--- config.mk ---
export PLATFORM = asap7
export DESIGN_NAME = synthesijer_op_result_queue64
export DESIGN_NICKNAME = d
export VERILOG_FILES = /design/src/rtl/synthesijer_op_result_queue64.sv
export SDC_FILE = /design/constraint.sdc
export NUM_CORES = 1
export LEC_CHECK = 0
export ABC_AREA = 1
export BUFFER_PORTS_ARGS = -buffer_cell BUFx2_ASAP7_75t_R
export CORE_MARGIN = 1.2
export CORE_UTILIZATION = 45
export CORNER = BC
export CTS_CLUSTER_SIZE = 14
export DETAILED_ROUTE_END_ITERATION = 10
export HOLD_SLACK_MARGIN = 6.0
export PLACE_DENSITY = 0.65
export SLEW_MARGIN = 15
export SYNTH_ARGS = -nofsm -noshare
export SYNTH_HDL_FRONTEND = slang
export SYNTH_SLANG_ARGS = --single-unit
--- constraint.sdc ---
# times in ps, capacitances in fF
create_clock -name clk -period 260 [get_ports clk]
set_input_delay 0 -clock clk [delete_from_list [all_inputs] [get_ports clk]]
set_output_delay 0 -clock clk [all_outputs]
set_load 1 [all_outputs]
--- src/rtl/synthesijer_op_result_queue64.sv ---
// Result capture queue behind a 64-bit Synthesijer operator: issue tags track in-flight ops,
// results land in a FWFT FIFO. Define SYNTHESIJER_RESULT_QUEUE_STATS_EN to enable drop_count.
module synthesijer_op_result_queue64 #(
   parameter int LATENCY = 0,
   parameter int DEPTH   = 4
) (
   input  logic                   clk,
   input  logic                   reset,
   input  logic                   issue,
   input  logic [63:0]            op_result,
   input  logic                   op_valid,
   output logic                   issue_ok,
   output logic [63:0]            q_data,
   output logic                   q_valid,
   input  logic                   q_ready,
   output logic [$clog2(DEPTH):0] count,
   output logic                   overflow,
   output logic                   missed,
   output logic [15:0]            drop_count
);
   localparam int AW = $clog2(DEPTH);
   localparam int TW = (LATENCY > 0) ? LATENCY : 1;

   logic [AW-1:0] rd_q, rd_d, wr_q, wr_d;
   logic [AW:0]   count_q, count_d;
   logic [63:0]   last_q, last_d;
   logic          overflow_q, overflow_d;
   logic          missed_q, missed_d;
   logic [63:0]   mem_q [DEPTH];
   logic [5:0]    inflight, used;
   logic          issue_tag, issue_drp, cap_tag, cap_drp, push, pop;

   // Credit uses registered state only, so a same-cycle pop never grants an extra issue.
   always_comb begin
      used      = 6'(count_q) + inflight;
      issue_ok  = (used < 6'(DEPTH));
      issue_tag = issue & issue_ok;
      issue_drp = issue & ~issue_ok;
   end

   if (LATENCY == 0) begin : g_direct
      assign cap_tag  = issue_tag;
      assign cap_drp  = issue_drp;
      assign inflight = '0;
   end else begin : g_pipe
      logic [TW-1:0] tag_q, tag_d, drp_q, drp_d;

      always_comb begin
         tag_d    = tag_q << 1;
         tag_d[0] = issue_tag;
         drp_d    = drp_q << 1;
         drp_d[0] = issue_drp;
         inflight = '0;
         for (int i = 0; i < TW; i++) inflight = inflight + 6'(tag_q[i]);
      end

      always_ff @(posedge clk) begin
         if (reset) begin
            tag_q <= '0;
            drp_q <= '0;
         end else begin
            tag_q <= tag_d;
            drp_q <= drp_d;
         end
      end

      assign cap_tag = tag_q[TW-1];
      assign cap_drp = drp_q[TW-1];
   end

   assign q_valid  = (count_q != '0);
   assign q_data   = q_valid ? mem_q[rd_q] : last_q;
   assign count    = count_q;
   assign overflow = overflow_q;
   assign missed   = missed_q;

   always_comb begin
      push       = cap_tag & op_valid;
      pop        = q_valid & q_ready;
      rd_d       = rd_q + AW'(pop);
      wr_d       = wr_q + AW'(push);
      count_d    = count_q + (AW+1)'(push) - (AW+1)'(pop);
      last_d     = pop ? mem_q[rd_q] : last_q;
      overflow_d = overflow_q | issue_drp;
      missed_d   = missed_q | (cap_tag & ~op_valid);
   end

   always_ff @(posedge clk) begin
      if (reset) begin
         rd_q       <= '0;
         wr_q       <= '0;
         count_q    <= '0;
         last_q     <= '0;
         overflow_q <= 1'b0;
         missed_q   <= 1'b0;
      end else begin
         rd_q       <= rd_d;
         wr_q       <= wr_d;
         count_q    <= count_d;
         last_q     <= last_d;
         overflow_q <= overflow_d;
         missed_q   <= missed_d;
      end
   end

   // Storage is never reset; count_q alone decides which entries are live.
   always_ff @(posedge clk) begin
      if (push) mem_q[wr_q] <= op_result;
   end

`ifdef SYNTHESIJER_RESULT_QUEUE_STATS_EN
   logic        drop;
   logic [15:0] drops_q, drops_d;

   always_comb begin
      drop    = cap_drp | (cap_tag & ~op_valid);
      drops_d = (drop && (drops_q != 16'hFFFF)) ? drops_q + 16'd1 : drops_q;
   end

   always_ff @(posedge clk) begin
      if (reset) drops_q <= '0;
      else       drops_q <= drops_d;
   end

   assign drop_count = drops_q;
`else
   assign drop_count = 16'd0;
`endif

endmodule

# Word-level counts from Yosys, hierarchy flattened
# Memory sizes are Yosys's and may differ from the RTL's. A register that Yosys moved wholly into a read port is not among the register bits.
# Cells that the tools add are included.
op_classes:
  n_lt_le_gt_ge: 1
  muxes: 4
  n_addsub: 4
  n_reduce_logical: 1
  bitwise: 9
ops:
  columns: ["op", "n"]
  rows:
  - ["$mux 64", 1]
  - ["$and 1x1->1", 5]
  - ["$add 2x1->2", 2]
  - ["$add 3x1->3", 1]
  - ["$lt 3x3->1 const B", 1]
  - ["$reduce_bool 3->1", 1]
  - ["$sub 3x1->3", 1]
  - ["$mux 1", 2]
  - ["$mux 2", 1]
  - ["$not 1->1", 2]
  - ["$or 1x1->1", 2]
word_totals:
  n_memories: 1
  in_bits: 69
  reg_bits: 73
  output_inout_bits: 87
  mem_bits_rw: 256
mem_list:
  columns: ["memory", "words", "word_bits", "rd", "rd_clocked_by_memory_dff", "write_ports", "line", "rtl"]
  rows:
  - ["mem_q", 4, 64, 1, 1, 1, "29", "logic [63:0] mem_q [DEPTH];"]

# Longest topological paths before layout
# Gate-level depths: netlist of run 1.
depth:
  depth_word: 5
  mapped_depth: 9
  depth_no_buf: 7

# Least setup slack after synthesis of run 1
# Ideal clock, no wire load.
synth_path:
  kind: "reg-to-reg"
  startpoint: "register count_q[2] (netlist: count[2])"
  endpoint: "register count_q[1] (netlist: count[1])"
  setup_ps: 15.0
  slack_ps: 45.7
  path_stages_with_launch: 9
  t_arrival_ps: 199.4
  synth_period_minus_slack_ps: 214.3
  path_buffers: 2
  t_required_ps: 245.0
  cell_sequence: "DFFHQNx1 > BUFx6f > NAND2x1 > OAI21x1 > BUFx3 > XOR2x2 > NOR2x1 > FAx1 > NOR2x1"
synth_via:
  elab_chain_cells: 5
synth_lines:
  columns: ["element", "line", "rtl"]
  rows:
  - ["start, declared", "25", "logic [AW:0] count_q, count_d;"]
  - ["start signal, assigned", "99", "count_q <= count_d;"]
  - ["$lt 3x3->1", "36", "issue_ok = (used < 6'(DEPTH));"]
  - ["$and 1x1->1", "37", "issue_tag = issue & issue_ok;"]
  - ["$and 1x1->1", "78", "push = cap_tag & op_valid;"]
  - ["$add 3x1->3", "82", "count_d = count_q + (AW+1)'(push) - (AW+1)'(pop);"]
  - ["$sub 3x1->3 *", "82", null]
# Every way passes the cells marked *; elsewhere a longest branch is shown, timed or not.
# A chain may end at the register's enable or synchronous reset.

==> impl_metrics.toml, run 1 <==
[synthesis]
synth_common_cells = "DFFHQNx1 (329), OAI21x1 (260), NAND2x1 (259), AO21x1 (195), AND2x2 (193)"
yosys-top-cells-area = "DFFHQNx1 (43%), OAI21x1 (14%), NAND2x1 (10%)"
synth_area_um2 = 224.0
seq_area_frac_synth_pct = 42.83
ys_types = 24
avgSynthCellArea_um2 = 0.1386
dominantRegCellSynth = "DFFHQNx1"
yosysTopAreaCellShare_pct = 42.83
yosys_warnings = 1
synth_top_cell_by_area = "DFFHQNx1"
synth_most_common_cell = "DFFHQNx1"
syn_inst = 1616
ys_async_sr_fraction_pct = 0
synth_seq_cells = 329

[floorplan]
die_w_um = 24.71
dieArea_um2 = 610.6
coreArea_um2 = 492.6
initial_core_util_pct = 45.47
rows = 82
fp.dieH_um = 24.71
ioPinCount = 156

[clocking]
cts_root_buf = "BUFx8"
cts_sinks = 329
htree_levels = 1
clk_latency_ps = 74
cts_tree = "built"
clk_pin_slew_worst_paths_ps = 12
clockBufferDepth = 3
numCtsBuffers = 27

[final_layout]
final_cell_area_um2 = 281.2
syn2layout_area_growth_pct = 25.53
fin_cells = 2383
final_util_pct = 57.08
seq_area_um2 = 96.01
nFillCells = 2561
fin_nets = 2289
multi_input_area_um2 = 114.4
diodes = 0
drive_gt1_share_pct = 45.74

[setup_path]
cpMaxStageDelayCell = "BUFx5"
startpoint = "rd_q[1]"
crit_chain = "BUFx5 > AO21x1 > OA22x2 > AOI21x1 > BUFx2"
cpLargestDelayFamily = "buffers and inverters"
criticalPathCategory = "flop to output port"
cp_num_buf_inv = 2
end_kind = "output port"
cp_max_fo = 64
r2r-start = "count[2]"
slowest_delay_ps = 47
cp.required_ps = 260
crit_arrival_ps = 254
critPathLaunchType = "flop"

[grt]
m4_usage_pct = 1.883
global_route.usage.m3_pct = 20.07
m2_usage_pct = 22.11
grt_max_degree = 131
grt.total_usage_pct = 9.453
grt_busiest_layer = "M2"
first_global_vias = 15380
grt_overflow = 0
grt_first_pass_wirelength_um = 7680

[detailed_routing]
routedWlPerCell_um = 2.107
dr.pass1.iters = 4
wl_um = 5020
drt_iter0_drc = 168
antenna_left = 0
via_count = 16490
via_per_inst = 6.920
drc = 0

[sta]
setup-tns-final_ps = 0
worstMarginPinSlew_ps = 115.6
finalWorstSetupSlack_ps = 5.511
fmax_mhz = 3929
holdWs_ps = 7.032
maxSlewViolCount = 0
finalCritPeriodShare_pct = 97.88
grt_setup_unrepaired = "true"
final_hold_viol_count = 0
slew_headroom_pct = 63.89
setup_viol = 0
skew_ps = 9.141
layout_min_cycle_time_ps = 254.5

[placed_design]
dp_cells = 1844
io_buffer_count = 139
placed_area_um2 = 233.1
preCtsSetupSlack_ps = 35.90
dp_hpwl_um = 3114
gp_congestion = 0.5351

[min_path]
hold_path.class = "input port to flop"
hold_start = "op_result[57]"

[power_and_ir_drop]
max-vdd-ir-drop_v = 0.009875
p_total_mw = 10.09
p_leak_nw = 183.1
p_per_area_mw_per_mm2 = 35900

[job]
max_cap_viol_count = 0

[run_status]
outcome = "finished, final reports clean"
==> worst paths after layout <==
| check | endpoint | slack (ps) | depth (start not counted) |
|---|---|---|---|
| setup / recovery | q_data[28] | 6 | 5 |
| hold / removal | mem_q[1][57] | 7 | 8 |
| setup reg to reg | mem_q[0][35] | 11 | 12 |
| hold reg to reg | mem_q[1][37] | 34 | 1 |
==> cell type report <==
cell class	instances	share of cell area (%)
Clock buffer	28	2.950
Clock inverter	1	0.04148
Inverter	15	0.3111
Multi-Input combinational cell	1122	40.67
Sequential cell	329	34.15
Tap cell	164	1.701
Tie cell	16	0.2489
Timing Repair Buffer	707	19.90
Timing Repair inverter	1	0.03111
==> worst register-to-register path: cells and delay by family, from the launching register on <==
family | cells | stage delay [ps]
simple gates | 4 | 59
compound gates | 1 | 7
buf+inv | 7 | 134
flops | 1 | 42
==> flip-flops by register name, indices dropped and copies added, names as in the netlist <==
name and cells:
count 3, last_q 64, mem_q 256, missed 1, overflow 1, rd_q 2
wr_q 2
==> per-layer routing <==
| layer | vias up | routed length [µm] |
|---|---|---|
| M3 | 686 | 2517 |
| M7 | - | 0 |
| M4 | 137 | 325 |
| M1 | 6587 | - |
| M6 | 0 | 0 |
| M2 | 9080 | 2042 |
| M5 | 0 | 134 |
==> kinds of logic (layout without fill, tap and decap cells) <==
group	count (synthesis)	count (layout)	share of synthesized area, %
flops	329	329	42.83
compound gates	651	651	32.19
simple gates	469	469	18.52
xor+xnor	1	1	0.07160
fa+ha+maj	1	1	0.09113
other cells	1	16	0.01953
buf+inv	164	752	6.281
==> cells in the final DEF, fill, tap and decap left out, types with 3 or more instances in the layout <==
cell type / Yosys / layout
AND2x2: 193 / 191
AND3x1: 3 / 3
AO21x1: 195 / 195
AOI21x1: 131 / 131
BUFx12f: 0 / 4
BUFx16f: 0 / 26
BUFx2: 92 / 620
BUFx3: 28 / 52
BUFx4f: 1 / 3
BUFx6f: 28 / 23
BUFx8: 0 / 3
DFFHQNx1: 329 / 324
DFFHQNx2: 0 / 5
INVx1: 12 / 9
INVx3: 1 / 3
NAND2x1: 259 / 259
NOR2x1: 9 / 6
NOR2x2: 1 / 4
OA22x2: 64 / 64
OAI21x1: 260 / 260
TIELOx1: 1 / 16
==> timing repair <==
| item | CTS | global route |
|---|---|---|
| endpoints found under the hold margin | 309 | 111 |
| setup buffers | 1 | 24 |
| resized for setup | 16 | 19 |
| endpoints found under the setup margin | 65 | 66 |
| pin swaps | 0 | 2 |
| hold buffers | 378 | 102 |
| cloned | 0 | 5 |
==> power breakdown <==
group / internal (mW) / total, mW / leakage (nW) / switching, mW
Sequential: 3.37 / 3.94 / 49.7 / 0.566
Combinational: 2.39 / 4.54 / 125 / 2.15
Clock: 0.907 / 1.61 / 8.43 / 0.705
Note: power is estimated with default switching activity, not from simulation.
==> inputs of run 2 (changes only) <==
--- a/config.mk
+++ b/config.mk
@@ -5,7 +5,6 @@
 export SDC_FILE = /design/constraint.sdc
 export NUM_CORES = 1
 export LEC_CHECK = 0
-export ABC_AREA = 1
 export BUFFER_PORTS_ARGS = -buffer_cell BUFx2_ASAP7_75t_R
 export CORE_MARGIN = 1.2
 export CORE_UTILIZATION = 45
==> impl_metrics.toml, run 2 <==
[clocking]
cts_sinks = 329
cts_root_buf = "BUFx8"
clockBufferDepth = 3
htree_levels = 1
clk_pin_slew_worst_paths_ps = 10
cts_tree = "built"
numCtsBuffers = 27
clk_latency_ps = 73

[sta]
final_hold_viol_count = 0
worstMarginPinSlew_ps = 145.1
setup-tns-final_ps = -176.4
setup_viol = 49
fmax_mhz = 3617
grt_setup_unrepaired = "true"
layout_min_cycle_time_ps = 276.5
finalCritPeriodShare_pct = 106.3
skew_ps = 7.118
slew_headroom_pct = 54.64
finalWorstSetupSlack_ps = -16.48
maxSlewViolCount = 0

[power_and_ir_drop]
p_sw_share_pct = 32.78
internal_power_mw = 7.347
p_switching_mw = 3.583
p_leak_nw = 183.5
p_per_area_mw_per_mm2 = 39030
power.share.sequential_pct = 36.3
power_frac_clock_pct = 15.5
combPwrFrac_pct = 48.3
max-vdd-ir-drop_v = 0.02243

[synthesis]
dominantRegCellSynth = "DFFHQNx1"
syn_inst = 1740
avgSynthCellArea_um2 = 0.1267
synth_most_common_cell = "DFFHQNx1"
yosys_warnings = 1
synth_seq_cells = 329
synth_top_cell_by_area = "DFFHQNx1"
yosysTopAreaCellShare_pct = 43.52
ys_types = 26
seq_area_frac_synth_pct = 43.52
ys_async_sr_fraction_pct = 0
synth_common_cells = "DFFHQNx1 (329), NAND2x1 (321), AO21x1 (257), OA21x2 (197), NOR2x1 (194)"
yosys-top-cells-area = "DFFHQNx1 (44%), NAND2x1 (13%), AO21x1 (10%)"
synth_area_um2 = 220.5

[detailed_routing]
drc = 0
antenna_left = 0
drt_iter0_drc = 285
wl_um = 4768
dr.pass1.iters = 4
routedWlPerCell_um = 1.919
via_count = 16500
via_per_inst = 6.640

[floorplan]
die_w_um = 24.53
rows = 81
dieArea_um2 = 601.9
coreArea_um2 = 483.0
ioPinCount = 156
fp.dieH_um = 24.53
initial_core_util_pct = 45.64

[final_layout]
syn2layout_area_growth_pct = 27.03
drive_gt1_share_pct = 46.66
regMostFlops = "mem_q"
layout_commonest_cell = "BUFx2"
diodes = 0
largest_reg_flops = 256
nFillCells = 2628
final_cell_area_um2 = 280.0
fin_nets = 2382
fin_cells = 2485
final_util_pct = 57.98
multi_input_area_um2 = 106.9
seq_area_um2 = 96.02
final_cell_mix = "BUFx2 (600), DFFHQNx1 (324), NAND2x1 (300)"

[setup_path]
cp.required_ps = 260
criticalPathCategory = "flop to output port"
crit_arrival_ps = 276
end_kind = "output port"
slowest_delay_ps = 54
crit_chain = "BUFx12f > BUFx10 > OA211x2 > AO21x1 > OA21x2 > BUFx2"
cp_max_fo = 44
critPathLaunchType = "flop"
cpMaxStageDelayCell = "DFFHQNx3"
rr_worst_depth = 9

[grt]
grt_first_pass_wirelength_um = 7451
grt_max_degree = 87
grt.total_usage_pct = 9.063
first_global_vias = 15260
grt_overflow = 0

[placed_design]
io_buffer_count = 139
preCtsSetupSlack_ps = 44.23
dp_hpwl_um = 2680
gp_congestion = 0.5266
dp_cells = 1944
placed_area_um2 = 228.7

[run_status]
violations = "negative setup slack"
outcome = "finished, violations left"

[job]
max_cap_viol_count = 0

[min_path]
hold_path.class = "input port to flop"
holdPathStages = 7
[run 2: power by group through the flow]
stage / sequential (mW) / combinational (mW) / clock (mW)
final: 3.96 / 5.28 / 1.69
after global routing: 4.01 / 5.54 / 1.77
after CTS: 3.94 / 4.98 / 1.71
after detailed placement: 4.01 / 4.48 / 0
after global placement: 4.00 / 4.45 / 0
after floorplan: 3.95 / 3.76 / 0
[run 2: worst max-delay path: cells and delay by family, from the launching register on]
kind                   cells  cell delay, ps
AO/OA/AOI/OAI              3              74
flip-flops                 1              54
buffers and inverters      3              53
[run 2: area by class of cell]
class / count / area share [%]
tie: 16 / 0.2499
clock buffer: 38 / 3.223
tap: 162 / 1.687
inverter: 140 / 2.223
multi-input combinational: 1119 / 38.16
timing repair buffer: 679 / 20.07
clock inverter: 2 / 0.09372
sequential: 329 / 34.29
[run 2: metrics by stage]
stage | power, mW | hold WS (ps)
2_1_floorplan | 7.711 | -4.794
3_5_place_dp | 8.485 | 12.16
3_3_place_gp | 8.455 | 12.26
6_report | 10.93 | 7.049
5_1_grt | 11.31 | 6.161
4_1_cts | 10.63 | -55.39
[run 2: path summary, 6_finish.rpt]
| kind | slack (ps) | to | start |
|---|---|---|---|
| setup / recovery | -16 | q_data[37] | rd_q[0] |
| hold / removal | 7 | mem_q[1][27] | op_result[27] |
| setup reg to reg | 31 | count[1] | count[2] |
| hold reg to reg | 45 | mem_q[3][58] | mem_q[3][58] |
[run 2: repair_timing]
| action | in CTS | in global routing |
|---|---|---|
| hold buffers | 400 | 74 |
| gates cloned | 9 | 6 |
| endpoints found under the hold margin | 329 | 91 |
| gates resized for setup | 46 | 49 |
| setup endpoints to repair | 64 | 64 |
| pin swaps | 4 | 7 |
| setup buffers | 3 | 9 |
[run 2: cells by family (layout without fill, tap and decap cells)]
logic type / count (synthesis) / in the layout / share of synthesized area, %
simple gates: 532 / 532 / 21.28
fa+ha+maj: 2 / 2 / 0.1521
flops: 329 / 329 / 43.52
other cells: 1 / 16 / 0.01984
xor+xnor: 2 / 2 / 0.1455
buf+inv: 291 / 859 / 8.737
compound gates: 583 / 583 / 26.14
[run 2: per-layer routing]
| layer | vias up | track usage (%) | wire length [µm] |
|---|---|---|---|
| M1 | 6792 | - | - |
| M2 | 8898 | 21.84 | 2033 |
| M3 | 692 | 18.35 | 2263 |
| M4 | 118 | 2.080 | 333 |
| M5 | 0 | 1.767 | 139 |
| M6 | 0 | 0 | 0 |
| M7 | - | 0 | 0 |
==> inputs of run 3 (changes only) <==
--- a/config.mk
+++ b/config.mk
@@ -5,14 +5,14 @@
 export SDC_FILE = /design/constraint.sdc
 export NUM_CORES = 1
 export LEC_CHECK = 0
+export ABC_AREA = 1
 export BUFFER_PORTS_ARGS = -buffer_cell BUFx2_ASAP7_75t_R
 export CORE_MARGIN = 1.2
-export CORE_UTILIZATION = 45
+export CORE_UTILIZATION = 40
 export CORNER = BC
 export CTS_CLUSTER_SIZE = 14
 export DETAILED_ROUTE_END_ITERATION = 10
 export HOLD_SLACK_MARGIN = 6.0
-export PLACE_DENSITY = 0.65
 export SLEW_MARGIN = 15
 export SYNTH_ARGS = -nofsm -noshare
 export SYNTH_HDL_FRONTEND = slang
==> impl_metrics.toml, run 3 (synthesis gave the netlist of run 1 again) <==
[final_layout]
drive_gt1_share_pct = 45.75
layout_commonest_cell = "BUFx2"
nFillCells = 2953
seq_area_um2 = 95.99
diodes = 0
final_util_pct = 50.85
fin_nets = 2291
regMostFlops = "mem_q"
multi_input_area_um2 = 115.0
largest_reg_flops = 256
final_cell_mix = "BUFx2 (646), DFFHQNx1 (325), OAI21x1 (260)"
syn2layout_area_growth_pct = 25.83

[power_and_ir_drop]
internal_power_mw = 6.693
max-vdd-ir-drop_v = 0.01176
p_per_area_mw_per_mm2 = 36040
combPwrFrac_pct = 45.3
p_leak_nw = 182.3
power.share.sequential_pct = 38.8
p_sw_share_pct = 34.11
p_total_mw = 10.16
p_switching_mw = 3.465
power_frac_clock_pct = 15.9

[sta]
worstMarginPinSlew_ps = 112.8
finalWorstSetupSlack_ps = -0.8720
layout_min_cycle_time_ps = 260.9
skew_ps = 8.301
setup-tns-final_ps = -0.8720
slew_headroom_pct = 64.74
grt_setup_unrepaired = "true"
final_hold_viol_count = 0
maxSlewViolCount = 0
holdWs_ps = 6.561
finalCritPeriodShare_pct = 100.3
fmax_mhz = 3833
setup_viol = 1

[setup_path]
cp_max_fo = 65
critPathLaunchType = "flop"
startpoint = "rd_q[0]"
r2r-start = "count[2]"
cp.required_ps = 260
end_kind = "output port"
criticalPathCategory = "flop to output port"
crit_arrival_ps = 261

[clocking]
cts_root_buf = "BUFx8"
clk_pin_slew_worst_paths_ps = 12
cts_sinks = 329
htree_levels = 1
cts_tree = "built"
clk_latency_ps = 74
numCtsBuffers = 27
clockBufferDepth = 3

[detailed_routing]
wl_um = 5134
drt_iter0_drc = 210
via_count = 16420
dr.pass1.iters = 4
via_per_inst = 6.856
drc = 0
routedWlPerCell_um = 2.144
antenna_left = 0

[floorplan]
initial_core_util_pct = 40.41
die_w_um = 26.06
dieArea_um2 = 679.3
fp.dieH_um = 26.06
ioPinCount = 156
coreArea_um2 = 554.3
rows = 87

[grt]
first_global_vias = 15330
grt_first_pass_wirelength_um = 7783
grt.total_usage_pct = 8.769
grt_max_degree = 131
grt_overflow = 0

[placed_design]
gp_congestion = 0.5372
io_buffer_count = 139
preCtsSetupSlack_ps = 46.40
dp_hpwl_um = 3112

[run_status]
outcome = "finished, violations left"
violations = "negative setup slack"

[job]
max_cap_viol_count = 0

[min_path]
hold_start = "reset"
hold_path.class = "input port to flop"
[run 3: through the flow]
step | cells | cell area [µm²]
2_1_floorplan | 1631 | 224.6
3_3_place_gp | 1834 | 232.1
3_5_place_dp | 1834 | 232.1
4_1_cts | 2240 | 268.4
5_1_grt | 2395 | 281.8
6_report | 2395 | 281.8
[run 3: layer usage]
layer  vias to the layer above  track usage, %  wire length [µm]
M7                           -               0                 0
M6                           0               0                 0
M5                           0           1.474               125
M4                         125           1.788               332
M3                         593           18.21              2517
M2                        9110           20.98              2158
M1                        6591               -                 -
[run 3: power groups by stage]
stage	logic [mW]	registers, mW	clock network [mW]
2_1_floorplan	3.31	3.94	0
3_3_place_gp	4.15	3.98	0
3_5_place_dp	4.17	4.00	0
4_1_cts	4.41	3.93	1.64
5_1_grt	4.82	3.99	1.70
6_report	4.60	3.94	1.61
[run 3: cell type report]
cell class / count / share of cell area [%]
clock buffers: 28 / 2.943
clock inverters: 1 / 0.04138
inverters: 15 / 0.3259
multi-input cells: 1122 / 40.80
flip-flops and latches: 329 / 34.06
well taps: 174 / 1.800
tie cells: 16 / 0.2483
repair buffers: 709 / 19.75
repair inverters: 1 / 0.03104
[run 3: worst paths after layout]
| kind | slack (ps) | cells after the start | to |
|---|---|---|---|
| max | -0.9 | 5 | q_data[53] |
| min | 7 | 6 | last_q[52] |
| max reg2reg | 6 | 11 | mem_q[0][11] |
| min reg2reg | 34 | 1 | mem_q[1][32] |
[run 3: critical path, stage by stage (launching register included)]
cell and delay, ps:
DFFHQNx2 57, BUFx24 30, AND2x4 26, OA22x2 22
AOI21x1 13, BUFx2 18
[run 3: what timing repair did]
item | CTS | global route
setup buffers | 2 | 20
setup endpoints to repair | 65 | 61
pin swaps | 0 | 4
endpoints found under the hold margin | 328 | 154
hold buffers | 375 | 132
cloned | 0 | 3
resized for setup | 18 | 30
